==> config.mk <==
export PLATFORM = ihp-sg13g2
export DESIGN_NAME = ddr_mem_arbiter
export DESIGN_NICKNAME = d
export VERILOG_FILES = /design/src/rtl/ddr_arb_pkg.sv /design/src/rtl/ddr_arb_pick.sv /design/src/rtl/ddr_mem_arbiter.sv
export SDC_FILE = /design/constraint.sdc
export NUM_CORES = 1
export LEC_CHECK = 0
export BUFFER_PORTS_ARGS = -buffer_cell sg13g2_buf_2
export CELL_PAD_IN_SITES_DETAIL_PLACEMENT = 1
export CELL_PAD_IN_SITES_GLOBAL_PLACEMENT = 2
export CORE_MARGIN = 17
export CORE_UTILIZATION = 29
export CTS_CLUSTER_DIAMETER = 150
export DETAILED_ROUTE_END_ITERATION = 12
export PLACE_DENSITY_LB_ADDON = 0.1
export REMOVE_ABC_BUFFERS = 1
export SYNTH_ARGS = -nofsm -noshare
export SYNTH_HDL_FRONTEND = slang
export SYNTH_SLANG_ARGS = --single-unit
==> constraint.sdc <==
create_clock -name ui_clk -period 1.1 [get_ports ui_clk]
set_input_delay 0.165 -clock ui_clk [delete_from_list [all_inputs] [get_ports ui_clk]]
set_output_delay 0.165 -clock ui_clk [all_outputs]
set_load 0.005 [all_outputs]
==> src/rtl/ddr_arb_pkg.sv <==
// Shared definitions for the two-port DDR arbiter: FSM state encoding and requester indices.
package ddr_arb_pkg;

  typedef enum logic [1:0] {
    IDLE  = 2'b00,
    BUSY  = 2'b01,
    DRAIN = 2'b10
  } arb_state_t;

  localparam logic PORT_D = 1'b0;
  localparam logic PORT_I = 1'b1;

endpackage

==> src/rtl/ddr_arb_pick.sv <==
// Combinational grant selection between the data and instruction requesters.
module ddr_arb_pick
  import ddr_arb_pkg::*;
(
  input  logic req0,
  input  logic req1,
  input  logic last_grant,
  output logic grant_valid,
  output logic grant_idx
);

  // Contention goes to whichever port was not served last.
  always_comb begin
    grant_valid = req0 | req1;
    if (req0 && req1) begin
      grant_idx = ~last_grant;
    end else if (req1) begin
      grant_idx = PORT_I;
    end else begin
      grant_idx = PORT_D;
    end
  end

endmodule

==> src/rtl/ddr_mem_arbiter.sv <==
// Two-requester arbiter in front of a single DDR memory port, one transaction at a time.
// Define DDR_ARB_ROUND_ROBIN_EN for round-robin on contention; otherwise port 0 has fixed priority.
module ddr_mem_arbiter
  import ddr_arb_pkg::*;
#(
  parameter int C_S_AXI_ADDR_WIDTH = 64,
  parameter int C_S_AXI_DATA_WIDTH = 64
) (
  input  logic                            ui_clk,
  input  logic                            ui_rst_n,
  input  logic [C_S_AXI_ADDR_WIDTH-1:0]   p0_addr,
  input  logic [C_S_AXI_DATA_WIDTH-1:0]   p0_wdata,
  input  logic [C_S_AXI_DATA_WIDTH/8-1:0] p0_wmask,
  input  logic                            p0_wen,
  input  logic                            p0_ren,
  output logic [C_S_AXI_DATA_WIDTH-1:0]   p0_rdata,
  output logic                            p0_valid,
  input  logic [C_S_AXI_ADDR_WIDTH-1:0]   p1_addr,
  input  logic [C_S_AXI_DATA_WIDTH-1:0]   p1_wdata,
  input  logic [C_S_AXI_DATA_WIDTH/8-1:0] p1_wmask,
  input  logic                            p1_wen,
  input  logic                            p1_ren,
  output logic [C_S_AXI_DATA_WIDTH-1:0]   p1_rdata,
  output logic                            p1_valid,
  output logic [C_S_AXI_ADDR_WIDTH-1:0]   addr_mem,
  output logic [C_S_AXI_DATA_WIDTH-1:0]   wdata_mem,
  output logic [C_S_AXI_DATA_WIDTH/8-1:0] wmask_mem,
  output logic                            wen_mem,
  output logic                            ren_mem,
  input  logic [C_S_AXI_DATA_WIDTH-1:0]   rdata_mem,
  input  logic                            valid_mem,
  output logic [1:0]                      debug_arb_state,
  output logic                            debug_arb_grant
);

  localparam int MW = C_S_AXI_DATA_WIDTH / 8;

  arb_state_t                    state;
  logic                          grant;
  logic                          grant_valid;
  logic                          grant_idx;
  logic                          last_served;

  logic [C_S_AXI_ADDR_WIDTH-1:0] sel_addr;
  logic [C_S_AXI_DATA_WIDTH-1:0] sel_wdata;
  logic [MW-1:0]                 sel_wmask;
  logic                          sel_wen;

  logic [C_S_AXI_ADDR_WIDTH-1:0] lat_addr;
  logic [C_S_AXI_DATA_WIDTH-1:0] lat_wdata;
  logic [MW-1:0]                 lat_wmask;
  logic                          lat_wr;

  ddr_arb_pick u_pick (
    .req0        (p0_wen | p0_ren),
    .req1        (p1_wen | p1_ren),
    .last_grant  (last_served),
    .grant_valid (grant_valid),
    .grant_idx   (grant_idx)
  );

`ifndef DDR_ARB_ROUND_ROBIN_EN
  // Pretending port 1 was always served last makes the picker favour port 0.
  assign last_served = PORT_I;
`endif

  always_comb begin
    if (grant_idx == PORT_I) begin
      sel_addr  = p1_addr;
      sel_wdata = p1_wdata;
      sel_wmask = p1_wmask;
      sel_wen   = p1_wen;
    end else begin
      sel_addr  = p0_addr;
      sel_wdata = p0_wdata;
      sel_wmask = p0_wmask;
      sel_wen   = p0_wen;
    end
  end

  // Reads carry zero data/mask downstream, so the latched copies are zeroed at grant time.
  assign addr_mem        = lat_addr;
  assign wdata_mem       = lat_wdata;
  assign wmask_mem       = lat_wmask;
  assign debug_arb_state = state;
  assign debug_arb_grant = grant;

  always_ff @(posedge ui_clk or negedge ui_rst_n) begin
    if (!ui_rst_n) begin
      state     <= IDLE;
      grant     <= PORT_D;
      lat_addr  <= '0;
      lat_wdata <= '0;
      lat_wmask <= '0;
      lat_wr    <= 1'b0;
      wen_mem   <= 1'b0;
      ren_mem   <= 1'b0;
      p0_valid  <= 1'b0;
      p1_valid  <= 1'b0;
      p0_rdata  <= '0;
      p1_rdata  <= '0;
`ifdef DDR_ARB_ROUND_ROBIN_EN
      last_served <= PORT_I;
`endif
    end else begin
      p0_valid <= 1'b0;
      p1_valid <= 1'b0;
      case (state)
        IDLE: begin
          if (grant_valid) begin
            grant     <= grant_idx;
            lat_addr  <= sel_addr;
            lat_wdata <= sel_wen ? sel_wdata : '0;
            lat_wmask <= sel_wen ? sel_wmask : '0;
            lat_wr    <= sel_wen;
            wen_mem   <= sel_wen;
            ren_mem   <= ~sel_wen;
            state     <= BUSY;
`ifdef DDR_ARB_ROUND_ROBIN_EN
            last_served <= grant_idx;
`endif
          end
        end
        BUSY: begin
          if (valid_mem) begin
            wen_mem <= 1'b0;
            ren_mem <= 1'b0;
            state   <= DRAIN;
            if (grant == PORT_I) begin
              p1_valid <= 1'b1;
              if (!lat_wr) p1_rdata <= rdata_mem;
            end else begin
              p0_valid <= 1'b1;
              if (!lat_wr) p0_rdata <= rdata_mem;
            end
          end
        end
        DRAIN: begin
          if (!valid_mem) state <= IDLE;
        end
        default: state <= IDLE;
      endcase
    end
  end

endmodule

* Word level (Yosys, flattened, before mapping)
Cells that the tools add are included.
** Storage, ports and cells
- Output and inout bits :: 271
- Word-level logic and storage cells :: 54
- Bits in registers :: 272
- Bits of input ports :: 343
** Cells by class
- Mux-type cells :: 23
- Bitwise logic cells :: 6
- Eq/ne operators :: 5
- Reductions and logical operators :: 8
** Operators with widths (count)
- 64-bit 2-to-1 mux :: 3
- 8-bit 2-to-1 mux :: 2
- 1-bit 2-to-1 mux :: 12
- 4-bit AND reduction :: 2
- 2-bit 2-to-1 mux :: 3
- 2-bit != test (second input constant) :: 3
- 2-bit case mux with 3 select lines :: 1
- 3-bit AND reduction :: 2
- 1-bit case mux with 2 select lines :: 2
- 1-bit NOT :: 3
- 1-bit OR :: 3
- 2-bit by 1-bit equality test with 1-bit output (second input constant) :: 1
- 2-bit equality test (second input constant) :: 1
- 2-bit zero test :: 1
- 2-bit AND reduction :: 1
- 2-bit nonzero test :: 1
- 1-bit logical AND :: 1

* Logic depth before layout (Yosys ltp)
Gate-level depths: netlist of the first run.
- Depth in word-level cells :: 7
- Gate-level depth with buffers :: 8
- Mapped depth without buffers :: 4

* Hierarchy
From an unflattened synthesis of the first run, not the netlist that was laid out.
** Unflattened totals
- Cell total of the unflattened synthesis :: 909
- Area total of the unflattened synthesis :: 22792.5 um^2
** Modules (own cells, without submodules)
- ddr_mem_arbiter :: area an instance 22768.9 um^2, cells an instance 906, seq. area each 13325.0 um^2, instances 1
- ddr_arb_pick :: area an instance 23.6 um^2, cells an instance 3, seq. area each 0.0 um^2, instances 1

* Least setup slack after synthesis of the first run
Ideal clock, no wire load.
- Path kind :: register -> register
- From :: register state[1], in the netlist debug_arb_state[1]
- To :: register p0_rdata[0]
- Library setup time :: 0.122 ns
- Stages on the path, launching flop included :: 8
- Clock period less this slack :: 1.086 ns
- Setup slack :: 0.014 ns
- Buffers on the path :: 3
- Data required time :: 0.978 ns
- Arrival :: 0.964 ns
- Path through :: dfrbpq_1 > nand2b_2 > or2_1 > buf_4 > nor3_2 > buf_8 > buf_16 > mux2_1
** On the way
- Longest elaborated chain between the ends :: 2
** RTL lines
- start: declaration :: line ddr_mem_arbiter.sv:38 : arb_state_t state;
- start signal: assignment :: line ddr_mem_arbiter.sv:90 : state <= IDLE;
- start signal: assignment :: line ddr_mem_arbiter.sv:118 : state <= BUSY;
- start signal: assignment :: line ddr_mem_arbiter.sv:128 : state <= DRAIN;
- 2-bit by 1-bit equality test with 1-bit output :: line ddr_mem_arbiter.sv:108 : case (state)
- 4-bit AND reduction (no line)
- end signal: assignment :: line ddr_mem_arbiter.sv:134 : if (!lat_wr) p0_rdata <= rdata_mem;
- end: declaration :: line ddr_mem_arbiter.sv:16 : output logic [C_S_AXI_DATA_WIDTH-1:0] p0_rdata,
Every way passes these cells.
A chain may end at the register's enable or synchronous reset.

* Final worst setup path of the first run
- From :: register state[1], in the netlist debug_arb_state[1]
- To :: register p0_rdata[47]
The elaborated chain is that of the path after synthesis.

==> results by group, run 1 <==
Outcome
  – Outcome: finished with violations
  – Failing checks: setup timing

Timing
  – Slew Limit Fails: 0
  – Clk_skew: 0.0132 ns
  – Period minus WS final: 1.11 ns
  – Final setup viols: 9
  – Max Clock Freq: 0.903 GHz
  – Max transition margin: 0.904
  – Setup Total Neg Slack: -0.0332 ns
  – Slew @ Worst Pin: 0.240 ns
  – Final Hold Viols: 0
  – RSZ-0062 raised after global routing: yes
  – Max-fanout violation count: 0
  – Final setup margin: -0.00747 ns
  – Fin crit share: 1.01

Setup path
  – Crit path DAT: 1.30 ns
  – Kind of start point of the critical path: flop
  – Crit. End Element: flop
  – Crit path cell chain: nand2b_2, or2_1, nor3_2, buf_8, buf_16, buf_16, mux2_1
  – CP max FO: 8
  – Worst Path Required: 1.29 ns
  – Highest-delay cell along the critical path: dfrbpq_1
  – R2r setup slk: -0.007 ns
  – CP top delay family: simple AND/OR/NAND/NOR gates
  – CP peak stage delay: 0.17 ns
  – Most frequent CP cell: buf_16
  – Buf+Inv Stages, Crit Path: 3
  – Critical path type: flop to flop

Job
  – Max-cap violations: 0

Place
  – Final RePlAce weighted congestion: 0.616
  – Post-place setup slack: -0.244 ns
  – Port bufs: 613
  – Post-DP HPWL: 58.8 mm

Power and ir drop
  – Power Total: 42.3 mW
  – Static leakage: 2840 nW
  – Maximum VDD drop: 16.3 mV
  – PD cells: 1310 mW/mm^2

Layout
  – Commonest non-fill, non-tap cells in the layout: 668 x buf_2, 272 x dfrbpq_1, 256 x mux2_1, 102 x buf_1, 76 x nand2_1
  – # diodes: 0
  – Final nets: 2094
  – Ratio of cells with drive above 1 in the final layout: 0.452
  – Fin util: 0.427
  – Commonest non-fill, non-tap cell in the layout: buf_2
  – Area Overhead vs Synth: 44.3%

Floorplanning
  – Die height: 311 um
  – CORE AREA: 0.0754 mm^2
  – Die area: 0.0969 mm^2
  – Well tap count: 0
  – Die X: 311 um
  – Row count: 72
  – # IOs: 614
  – Initial Util: 0.296

Synthesis
  – Synth warn: 1
  – FF+latch count, synth: 272
  – Mapped Cells: 921
  – Post-Syn Area per Cell: 24.2 um^2
  – Seq/Total Area, Yosys: 0.598
  – Netlist Area Pre-Place: 0.0223 mm^2
  – Cell variety after synth: 21

Global routing
  – First-pass GRT wire length: 97.4 mm
  – Number of global-route vias before repair: 11400
  – Initial antenna violation count: 0
  – GRT Residual Overflow: 0
  – Largest net degree at the start of global routing: 9
  – GRT Resource Usage Total: 0.0915

CTS
  – CTS Sinks: 272
  – Worst-Skew Late Latency: 0.32 ns
  – Count of H-tree levels built during CTS: 3
  – Root Buffer: buf_8
  – Worst-path clk slew: 0.03 ns
  – Clock buffer depth: 3
  – CTS Buf Count: 43
  – CTS tree: done

Routing
  – Total number of vias: 9966
  – Via/cell ratio: 5.68
  – DRC: 0
  – Final wirelength: 70.3 mm
  – Pre-antenna DRT Iters: 4
  – Routed len/inst: 40.1 um
  – Post-route ant nets: 0
  – Iter 0 DRT Violations: 366

Hold path
  – Worst Hold Class: primary input to flop
==> worst register-to-register path: stages, from the launching register on <==
cell      delay [ns]
dfrbpq_1        0.17
nand2b_2        0.10
or2_1           0.14
nor3_2          0.10
buf_8           0.13
buf_16          0.10
buf_16          0.07
mux2_1          0.15
==> metal layers <==
layer	wire length (um)	GRT usage	up-vias
Metal1	-	-	5150
Metal5	0	0	-
Metal2	35900	0.211	4772
Metal4	431	0	0
Metal3	34000	0.159	44
==> per-stage QoR <==
step	instances	instance area [um^2]	hold slack, ns
2_1_floorplan	849	21000	0.247
5_1_grt	1755	32200	0.000141
3_3_place_gp	1668	29200	0.273
3_5_place_dp	1668	29200	0.276
4_1_cts	1730	31600	0.00238
6_report	1755	32200	0.0451
==> synth_stat cells, drive strengths merged <==
cell	n	area, um^2
nor2	4	29.0
dfrbpq	272	13300
mux2	256	4640
and3	72	914
a22oi	1	10.8
a21o	1	12.7
and2	1	9.07
o21ai	75	680
buf	72	1280
or2	3	27.2
a21oi	74	671
nand2b	4	41.7
nand2	76	552
nor3	2	32.7
nand3	4	36.3
inv	4	21.8
==> power breakdown <==
| part | internal, mW | total, mW | switching (mW) |
|---|---|---|---|
| registers | 19.8 | 21.4 | 1.58 |
| logic | 7.13 | 12.0 | 4.89 |
| clock network | 5.86 | 8.91 | 3.05 |
==> path summary, 6_finish.rpt <==
kind | start | cells after the start | end
worst max register to register | debug_arb_state[1] | 7 | p0_rdata[47]
worst min-delay path | rdata_mem[4] | 2 | p0_rdata[4]
worst min register to register | wdata_mem[45] | 2 | wdata_mem[45]
max in group asynchronous | ui_rst_n | 3 | addr_mem[4]
worst max-delay path | debug_arb_state[1] | 7 | p0_rdata[47]
min in group asynchronous | ui_rst_n | 2 | wdata_mem[62]
==> registers in the layout, summed over array words and instances (netlist names) <==
name	cells
addr_mem	64
p0_rdata	64
p1_rdata	64
wdata_mem	64
wmask_mem	8
debug_arb_state	2
debug_arb_grant	1
lat_wr	1
p0_valid	1
p1_valid	1
ren_mem	1
wen_mem	1
==> layout make-up <==
| cell class | count | area, um^2 |
|---|---|---|
| fillers | 4983 | 43200 |
| flip-flops and latches | 272 | 13300 |
| repair buffers | 857 | 9130 |
| multi-input cells | 573 | 7670 |
| clock buffers | 49 | 2030 |
| inverters | 4 | 21.8 |
==> timing repair <==
item                                    4_1_cts  5_1_grt
pin swaps                                     3        4
gates resized for setup                      13       29
setup buffers                                10       15
hold buffers                                  3       11
endpoints found under the hold margin         3       14
gates cloned                                  0        0
endpoints found under the setup margin       75      254
==> kinds of logic after synthesis <==
kind of cell / Yosys count / share of synthesized area
buffers and inverters: 76 / 0.0584
multiplexers: 256 / 0.208
AND/OR/NAND/NOR: 166 / 0.0737
AO/OA/AOI/OAI: 151 / 0.0617
flip-flops: 272 / 0.598
(Power assumes the default switching activity.)
==> inputs of run 2 (changes only) <==
- clock period: 1.1 -> 0.95 ns (I/O delays scaled with it)
==> run 2 against run 1 <==
Against the previous run: wire length grew 1.7%; the run still ends with setup timing unresolved; cell count grew 3.9%; non-clock buffer count grew 69; first-iteration DRC count grew 4.9%; clock skew shrank 0.0031 ns; critical path depth is the same; via count grew 3.5%.
==> results by group, run 2 (synthesized netlist as in run 1, its figures left out) <==
Layout
  – Final Cell Area: 0.0338 mm^2 (was 0.0322 mm^2)
  – Area Overhead vs Synth: 51.6% (was 44.3%)
  – Layout Cells excl Fill: 1824 (was 1755)
  – # diodes: 0 (unchanged)
  – Commonest non-fill, non-tap cell in the layout: buf_2 (unchanged)
  – Commonest non-fill, non-tap cells in the layout: 658 x buf_2, 270 x dfrbpq_1, 256 x mux2_1, 84 x buf_1, 82 x dlygate4sd3_1 (was 668 x buf_2, 272 x dfrbpq_1, 256 x mux2_1, 102 x buf_1, 76 x nand2_1)
  – Multi-input gate area: 0.00767 mm^2 (about the same)
  – Fillers: 4842 (was 4983)
  – Reg area: 0.0133 mm^2 (about the same)
  – Final nets: 2163 (was 2094)
  – Ratio of cells with drive above 1 in the final layout: 0.447 (was 0.452)
  – Fin util: 0.448 (was 0.427)

CTS
  – Worst-Skew Late Latency: 0.33 ns (was 0.32 ns)
  – Root Buffer: buf_8 (unchanged)
  – Count of H-tree levels built during CTS: 3 (unchanged)
  – CTS Buf Count: 43 (unchanged)
  – Worst-path clk slew: 0.03 ns (about the same)
  – Clock buffer depth: 3 (unchanged)
  – CTS Sinks: 272 (unchanged)
  – CTS tree: done (unchanged)

Floorplanning
  – Die X: 311 um (unchanged)
  – Die area: 0.0969 mm^2 (unchanged)
  – Well tap count: 0 (unchanged)
  – Die height: 311 um (unchanged)
  – # IOs: 614 (unchanged)
  – Row count: 72 (unchanged)
  – Initial Util: 0.296 (unchanged)
  – CORE AREA: 0.0754 mm^2 (unchanged)

Routing
  – DRC: 0 (unchanged)
  – Final wirelength: 71.5 mm (was 70.3 mm)
  – Pre-antenna DRT Iters: 4 (unchanged)
  – Via/cell ratio: 5.65 (was 5.68)
  – Total number of vias: 10300 (was 9966)
  – Post-route ant nets: 0 (unchanged)
  – Routed len/inst: 39.2 um (was 40.1 um)
  – Iter 0 DRT Violations: 384 (was 366)

Power and ir drop
  – Static leakage: 2790 nW (was 2840 nW)
  – Maximum VDD drop: 24.0 mV (was 16.3 mV)
  – PD cells: 1480 mW/mm^2 (was 1310 mW/mm^2)
  – Power Total: 49.9 mW (was 42.3 mW)

Hold path
  – HP Start: p0_wdata[3] (was rdata_mem[4])
  – Hold path endpoint: wdata_mem[3] (was p0_rdata[4])
  – Worst Hold Class: primary input to flop (unchanged)
  – Hold path depth: 3 (was 2)

Setup path
  – Worst reg2reg path startpoint: debug_arb_state[1] (unchanged)
  – RR Endpoint: p1_rdata[37] (was p0_rdata[47])
  – R2r setup slk: -0.17 ns (was -0.007 ns)
  – Critical path type: flop to flop (unchanged)
  – Worst Path Required: 1.15 ns (was 1.29 ns)
  – Crit path DAT: 1.32 ns (was 1.30 ns)
  – Kind of start point of the critical path: flop (unchanged)
  – CP max FO: 6 (was 8)
  – R2R depth: 7 (unchanged)
  – Crit. End Element: flop (unchanged)

Outcome
  – Outcome: finished with violations (unchanged)
  – Failing checks: setup timing (unchanged)

Timing
  – RSZ-0062 raised after global routing: yes (unchanged)
  – Period minus WS final: 1.12 ns (was 1.11 ns)
  – Final setup margin: -0.175 ns (was -0.00747 ns)
  – Fin crit share: 1.18 (was 1.01)
  – Slew @ Worst Pin: 0.216 ns (was 0.240 ns)
  – Final Hold Viols: 0 (unchanged)
  – Final setup viols: 253 (was 9)
  – Max Clock Freq: 0.889 GHz (was 0.903 GHz)
  – Clk_skew: 0.0101 ns (was 0.0132 ns)
  – Max transition margin: 0.914 (was 0.904)
  – Slew Limit Fails: 0 (unchanged)
  – Max-fanout violation count: 0 (unchanged)
  – Hold WS: 0.0354 ns (was 0.0451 ns)

Place
  – Post-DP HPWL: 59.2 mm (was 58.8 mm)
  – Placed cells: 1664 (was 1668)
  – Final RePlAce weighted congestion: 0.602 (was 0.616)
  – Placed Area: 0.0296 mm^2 (was 0.0292 mm^2)
  – Port bufs: 613 (unchanged)

Global routing
  – First-pass GRT wire length: 100 mm (was 97.4 mm)
  – Largest net degree at the start of global routing: 9 (unchanged)
  – Number of global-route vias before repair: 11900 (was 11400)
  – Initial antenna violation count: 0 (unchanged)
  – GRT Resource Usage Total: 0.0931 (was 0.0915)
  – GRT Residual Overflow: 0 (unchanged)

Job
  – Max-cap violations: 0 (unchanged)
run 2: cell count changes in the layout (fill, tap and decap cells not counted):
cell           change
dlygate4sd3_1     +68
buf_8             +21
buf_1             -18
buf_2             -10
buf_16             +4
buf_4              +4
dfrbpq_1           -2
dfrbpq_2           +2
nand2_1            -1
nand2_2            +1
run 2: through the flow:
step                setup TNS (ns)  worst slack (ns)
finish                      -21.07            -0.175
global placement            -57.88            -0.342
global route                -41.89            -0.249
floorplan                  -849.37             -4.69
detailed placement          -61.98            -0.496
CTS                         -33.09            -0.204
run 2: layout make-up:
class / count / area share
Clock buffer: 49 / 0.0600
Sequential cell: 272 / 0.394
Multi-Input combinational cell: 573 / 0.227
Timing Repair Buffer: 926 / 0.318
Inverter: 4 / 0.000644
run 2: worst max-delay path, stage by stage, from the launching register on:
cell and delay (ns):
dfrbpq_2 0.18, nand2b_2 0.10, or2_1 0.15, nor3_2 0.10, buf_8 0.14, buf_8 0.09
buf_1 0.08, mux2_1 0.16
run 2: repair_timing:
item / 4_1_cts / 5_1_grt
pin swaps: 2 / 8
hold buffers: 73 / 9
hold endpoints to repair: 119 / 10
gates resized for setup: 25 / 34
setup buffers: 16 / 15
setup endpoints to repair: 263 / 272
cloned: 0 / 0
run 2: worst max-delay path by stage:
| stage | to | cells after the start | startpoint |
|---|---|---|---|
| 3_3_place_gp | wdata_mem[2] | 8 | p1_wen |
| 4_1_cts | p0_rdata[0] | 7 | debug_arb_state[1] |
| 2_1_floorplan | addr_mem[0] | 3 | p1_wen |
| 6_report | p1_rdata[37] | 7 | debug_arb_state[1] |
| 5_1_grt | p1_rdata[37] | 7 | debug_arb_state[1] |
| 3_5_place_dp | wdata_mem[61] | 9 | p1_wen |
run 2: per-layer routing:
metal,wire (um),GRT usage
Metal4,762,0.000611
Metal2,36600,0.215
Metal5,0,0
Metal3,34100,0.162
run 2: power by group:
group	total (mW)	internal, mW	switching, mW
Sequential	24.8	22.9	1.83
Combinational	14.8	8.97	5.85
Clock	10.3	6.79	3.52
==> inputs of run 3 (changes only) <==
- ABC_AREA: default -> 1
- CORE_UTILIZATION: 29 -> 27
==> run 3 against run 2 <==
Against the previous run: synthesized cell count grew 77%; sequential cell count is the same; the flow still finishes with violations (setup timing); total power grew 1.9%; cell area grew 8.1%; global-route usage grew 0.29 points; register-to-register slack is essentially flat.
==> results by group, run 3 <==
Place
  – Post-place setup slack: -0.335 ns (was -0.496 ns)
  – Placed Area: 0.0322 mm^2 (was 0.0296 mm^2)
  – Port bufs: 613 (unchanged)
  – Post-DP HPWL: 71.0 mm (was 59.2 mm)
  – Final RePlAce weighted congestion: 0.606 (was 0.602)

CTS
  – Clock buffer depth: 3 (unchanged)
  – Worst-path clk slew: 0.03 ns (about the same)
  – Count of H-tree levels built during CTS: 3 (unchanged)
  – Worst-Skew Late Latency: 0.27 ns (was 0.33 ns)
  – CTS Buf Count: 43 (unchanged)
  – CTS Sinks: 272 (unchanged)
  – Root Buffer: buf_16 (was buf_8)
  – CTS tree: done (unchanged)

Global routing
  – GRT Residual Overflow: 0 (unchanged)
  – GRT Resource Usage Total: 0.0960 (was 0.0931)
  – Largest net degree at the start of global routing: 9 (unchanged)
  – Number of global-route vias before repair: 15500 (was 11900)
  – First-pass GRT wire length: 121 mm (was 100 mm)
  – Initial antenna violation count: 0 (unchanged)

Setup path
  – Crit path DAT: 1.29 ns (was 1.32 ns)
  – Critical path type: flop to flop (unchanged)
  – CP peak stage delay: 0.17 ns (was 0.18 ns)
  – Highest-delay cell along the critical path: dfrbpq_1 (was dfrbpq_2)
  – Most frequent CP cell: nand2_2 (was buf_8)
  – CP max FO: 8 (was 6)
  – Buf+Inv Stages, Crit Path: 6 (was 3)
  – Worst Path Required: 1.11 ns (was 1.15 ns)
  – Kind of start point of the critical path: flop (unchanged)
  – Crit. End Element: flop (unchanged)
  – CP Depth: 11 (was 7)
  – R2R depth: 11 (was 7)
  – CP top delay family: buffers and inverters (was simple AND/OR/NAND/NOR gates)
  – Crit path cell chain: buf_2, inv_2, nand3_1, buf_4, nor2_2, nand2_2, buf_8, buf_16, buf_16, nand2_2, nand2_2 (was nand2b_2, or2_1, nor3_2, buf_8, buf_8, buf_1, mux2_1)

Timing
  – Max Clock Freq: 0.879 GHz (was 0.889 GHz)
  – Period minus WS final: 1.14 ns (was 1.12 ns)
  – Slew Limit Fails: 0 (unchanged)
  – Slew @ Worst Pin: 0.260 ns (was 0.216 ns)
  – Max transition margin: 0.896 (was 0.914)
  – Final setup margin: -0.187 ns (was -0.175 ns)
  – Clk_skew: 0.00388 ns (was 0.0101 ns)
  – Max-fanout violation count: 0 (unchanged)
  – Final Hold Viols: 0 (unchanged)
  – RSZ-0062 raised after global routing: yes (unchanged)
  – Hold WS: 0.0494 ns (was 0.0354 ns)
  – Final setup viols: 261 (was 253)
  – Setup Total Neg Slack: -25.48 ns (was -21.07 ns)
  – Fin crit share: 1.20 (was 1.18)

Power and ir drop
  – Pint: 37.7 mW (was 38.7 mW)
  – Static leakage: 3390 nW (was 2790 nW)
  – Gate power share: 0.304 (was 0.297)
  – Register share of total power: 0.474 (was 0.496)
  – Switching share of power: 0.259 (was 0.224)
  – Sw Pwr: 13.2 mW (was 11.2 mW)
  – Clock power share: 0.221 (was 0.207)
  – Maximum VDD drop: 39.7 mV (was 24.0 mV)
  – PD cells: 1390 mW/mm^2 (was 1480 mW/mm^2)
  – Power Total: 50.8 mW (was 49.9 mW)

Routing
  – Routed len/inst: 33.9 um (was 39.2 um)
  – Total number of vias: 13500 (was 10300)
  – Routed Metal4 length: 1.13 mm (was 762 um)
  – Via/cell ratio: 5.37 (was 5.65)
  – Pre-antenna DRT Iters: 4 (unchanged)
  – Post-route ant nets: 0 (unchanged)
  – Uppermost layer routed: Metal4 (unchanged)
  – Iter 0 DRT Violations: 521 (was 384)
  – Wire length on Metal2: 41.9 mm (was 36.6 mm)
  – Final wirelength: 85.1 mm (was 71.5 mm)
  – DRC: 0 (unchanged)
  – Detail Route Metal3 WL: 42.1 mm (was 34.1 mm)

Outcome
  – Failing checks: setup timing (unchanged)
  – Outcome: finished with violations (unchanged)

Layout
  – Commonest non-fill, non-tap cell in the layout: nand2_1 (was buf_2)
  – Final nets: 2851 (was 2163)
  – Reg area: 0.0133 mm^2 (about the same)
  – Area Overhead vs Synth: 49.6% (was 51.6%)
  – # diodes: 0 (unchanged)
  – Final Cell Area: 0.0365 mm^2 (was 0.0338 mm^2)
  – Fillers: 6357 (was 4842)
  – Multi-input gate area: 0.00999 mm^2 (was 0.00767 mm^2)
  – Ratio of cells with drive above 1 in the final layout: 0.409 (was 0.447)
  – Commonest non-fill, non-tap cells in the layout: 796 x nand2_1, 669 x buf_2, 272 x dfrbpq_1, 267 x nand3_1, 153 x nand2_2 (was 658 x buf_2, 270 x dfrbpq_1, 256 x mux2_1, 84 x buf_1, 82 x dlygate4sd3_1)

Synthesis
  – Mux cell area share after synthesis: 0 (was 0.208)
  – Mapped Cells: 1627 (was 921)
  – Compound-Gate Fraction of Synth Area: 0.00186 (was 0.0617)
  – Main combinational cell family by area after synthesis: simple AND/OR/NAND/NOR gates (was multiplexers)
  – FF+latch count, synth: 272 (unchanged)
  – Primary FF master, synth: dfrbpq_1 (unchanged)
  – Most frequent cells after synthesis: 946 x nand2_1, 272 x dfrbpq_1, 267 x nand3_1, 45 x buf_2, 32 x buf_8 (was 272 x dfrbpq_1, 256 x mux2_1, 76 x nand2_1, 75 x o21ai_1, 74 x a21oi_1)
  – Count leader, synth: nand2_1 (was dfrbpq_1)
  – Cell variety after synth: 17 (was 21)
  – Top post-synthesis cells by area: dfrbpq_1 55%, nand2_1 28%, nand3_1 9.9%, buf_8 3.1%, buf_2 1.7% (was dfrbpq_1 60%, mux2_1 21%, and3_1 4.1%, o21ai_1 3.1%, a21oi_1 3.0%)
  – Synth warn: 1 (unchanged)
  – Post-synth top area cell: dfrbpq_1 (unchanged)
  – Post-synthesis simple-gate area fraction: 0.385 (was 0.0737)
  – Seq/Total Area, Yosys: 0.546 (was 0.598)
  – Netlist Area Pre-Place: 0.0244 mm^2 (was 0.0223 mm^2)
  – Post-Syn Area per Cell: 15.0 um^2 (was 24.2 um^2)
  – Xor/xnor share of the synthesized area: 0 (unchanged)
  – Share of the synthesized area in the top cell type: 0.546 (was 0.598)

Floorplanning
  – Row count: 79 (was 72)
  – Die height: 335 um (was 311 um)
  – Initial Util: 0.272 (was 0.296)
  – Die area: 0.112 mm^2 (was 0.0969 mm^2)
  – Well tap count: 0 (unchanged)
  – # IOs: 614 (unchanged)
  – CORE AREA: 0.0896 mm^2 (was 0.0754 mm^2)
  – Die X: 335 um (was 311 um)

Job
  – Max-cap violations: 0 (unchanged)

Hold path
  – Hold path depth: 3 (unchanged)
  – Worst Hold Class: primary input to flop (unchanged)
[run 3: cell types whose count changed in the layout (fill, tap and decap cells not counted), moves of 3 or more]
cell / before / now
a21oi_1: 74 / 1
and3_1: 72 / 0
buf_1: 84 / 126
buf_16: 66 / 80
buf_2: 658 / 669
buf_4: 15 / 46
buf_8: 70 / 73
dlygate4sd3_1: 82 / 10
mux2_1: 256 / 0
nand2_1: 75 / 796
nand2_2: 1 / 153
nand3_1: 4 / 267
o21ai_1: 75 / 4
or2_1: 3 / 0
[run 3: worst paths after layout]
check	start	end	slack (ns)
max	debug_arb_state[1]	p0_rdata[17]	-0.19
min	rdata_mem[45]	p1_rdata[45]	0.05
max reg2reg	debug_arb_state[1]	p0_rdata[17]	-0.19
min reg2reg	p1_rdata[1]	p1_rdata[1]	0.28
max in group asynchronous	ui_rst_n	addr_mem[3]	0.33
min in group asynchronous	ui_rst_n	addr_mem[54]	0.19
[run 3: cell families after synthesis]
logic type / after synthesis
buffers and inverters: 126
AOI/OAI and AO/OA: 5
and+or+nand+nor: 1224
DFF: 272
[run 3: what timing repair did]
action,in CTS,in global routing
hold endpoints to repair,12,0
setup buffers,15,7
setup endpoints to repair,268,270
gates cloned,0,0
hold buffers,10,0
pin swaps,18,35
gates resized for setup,134,127
[run 3: layout make-up]
type                    count  area share
inverters                   7     0.00124
repair buffers            955       0.300
clock buffers              49      0.0609
multi-input cells        1229       0.274
flip-flops and latches    272       0.365
[run 3: worst min-delay path: cells and delay by family]
family,cells,cell delay [ns]
buf+inv,1,0.06
simple gates,2,0.08
[run 3: power by group through the flow]
stage | sequential [mW] | clock [mW] | combinational, mW
global placement | 24.0 | 0 | 13.8
detailed placement | 24.1 | 0 | 13.9
global route | 24.5 | 11.8 | 17.1
CTS | 24.1 | 11.4 | 14.8
finish | 24.1 | 11.3 | 15.5
floorplan | 23.3 | 0 | 3.40
[run 3: metrics by stage]
step	util	instances
after floorplan	-	1508
after global placement	0.360	2431
after detailed placement	0.360	2433
after CTS	0.397	2507
after global routing	0.408	2512
final	0.408	2512
[run 3: metal layers]
layer | track usage | vias to the layer above
Metal5 | 0 | -
Metal4 | 0.00128 | 0
Metal3 | 0.173 | 85
Metal2 | 0.214 | 6282
Metal1 | - | 7128
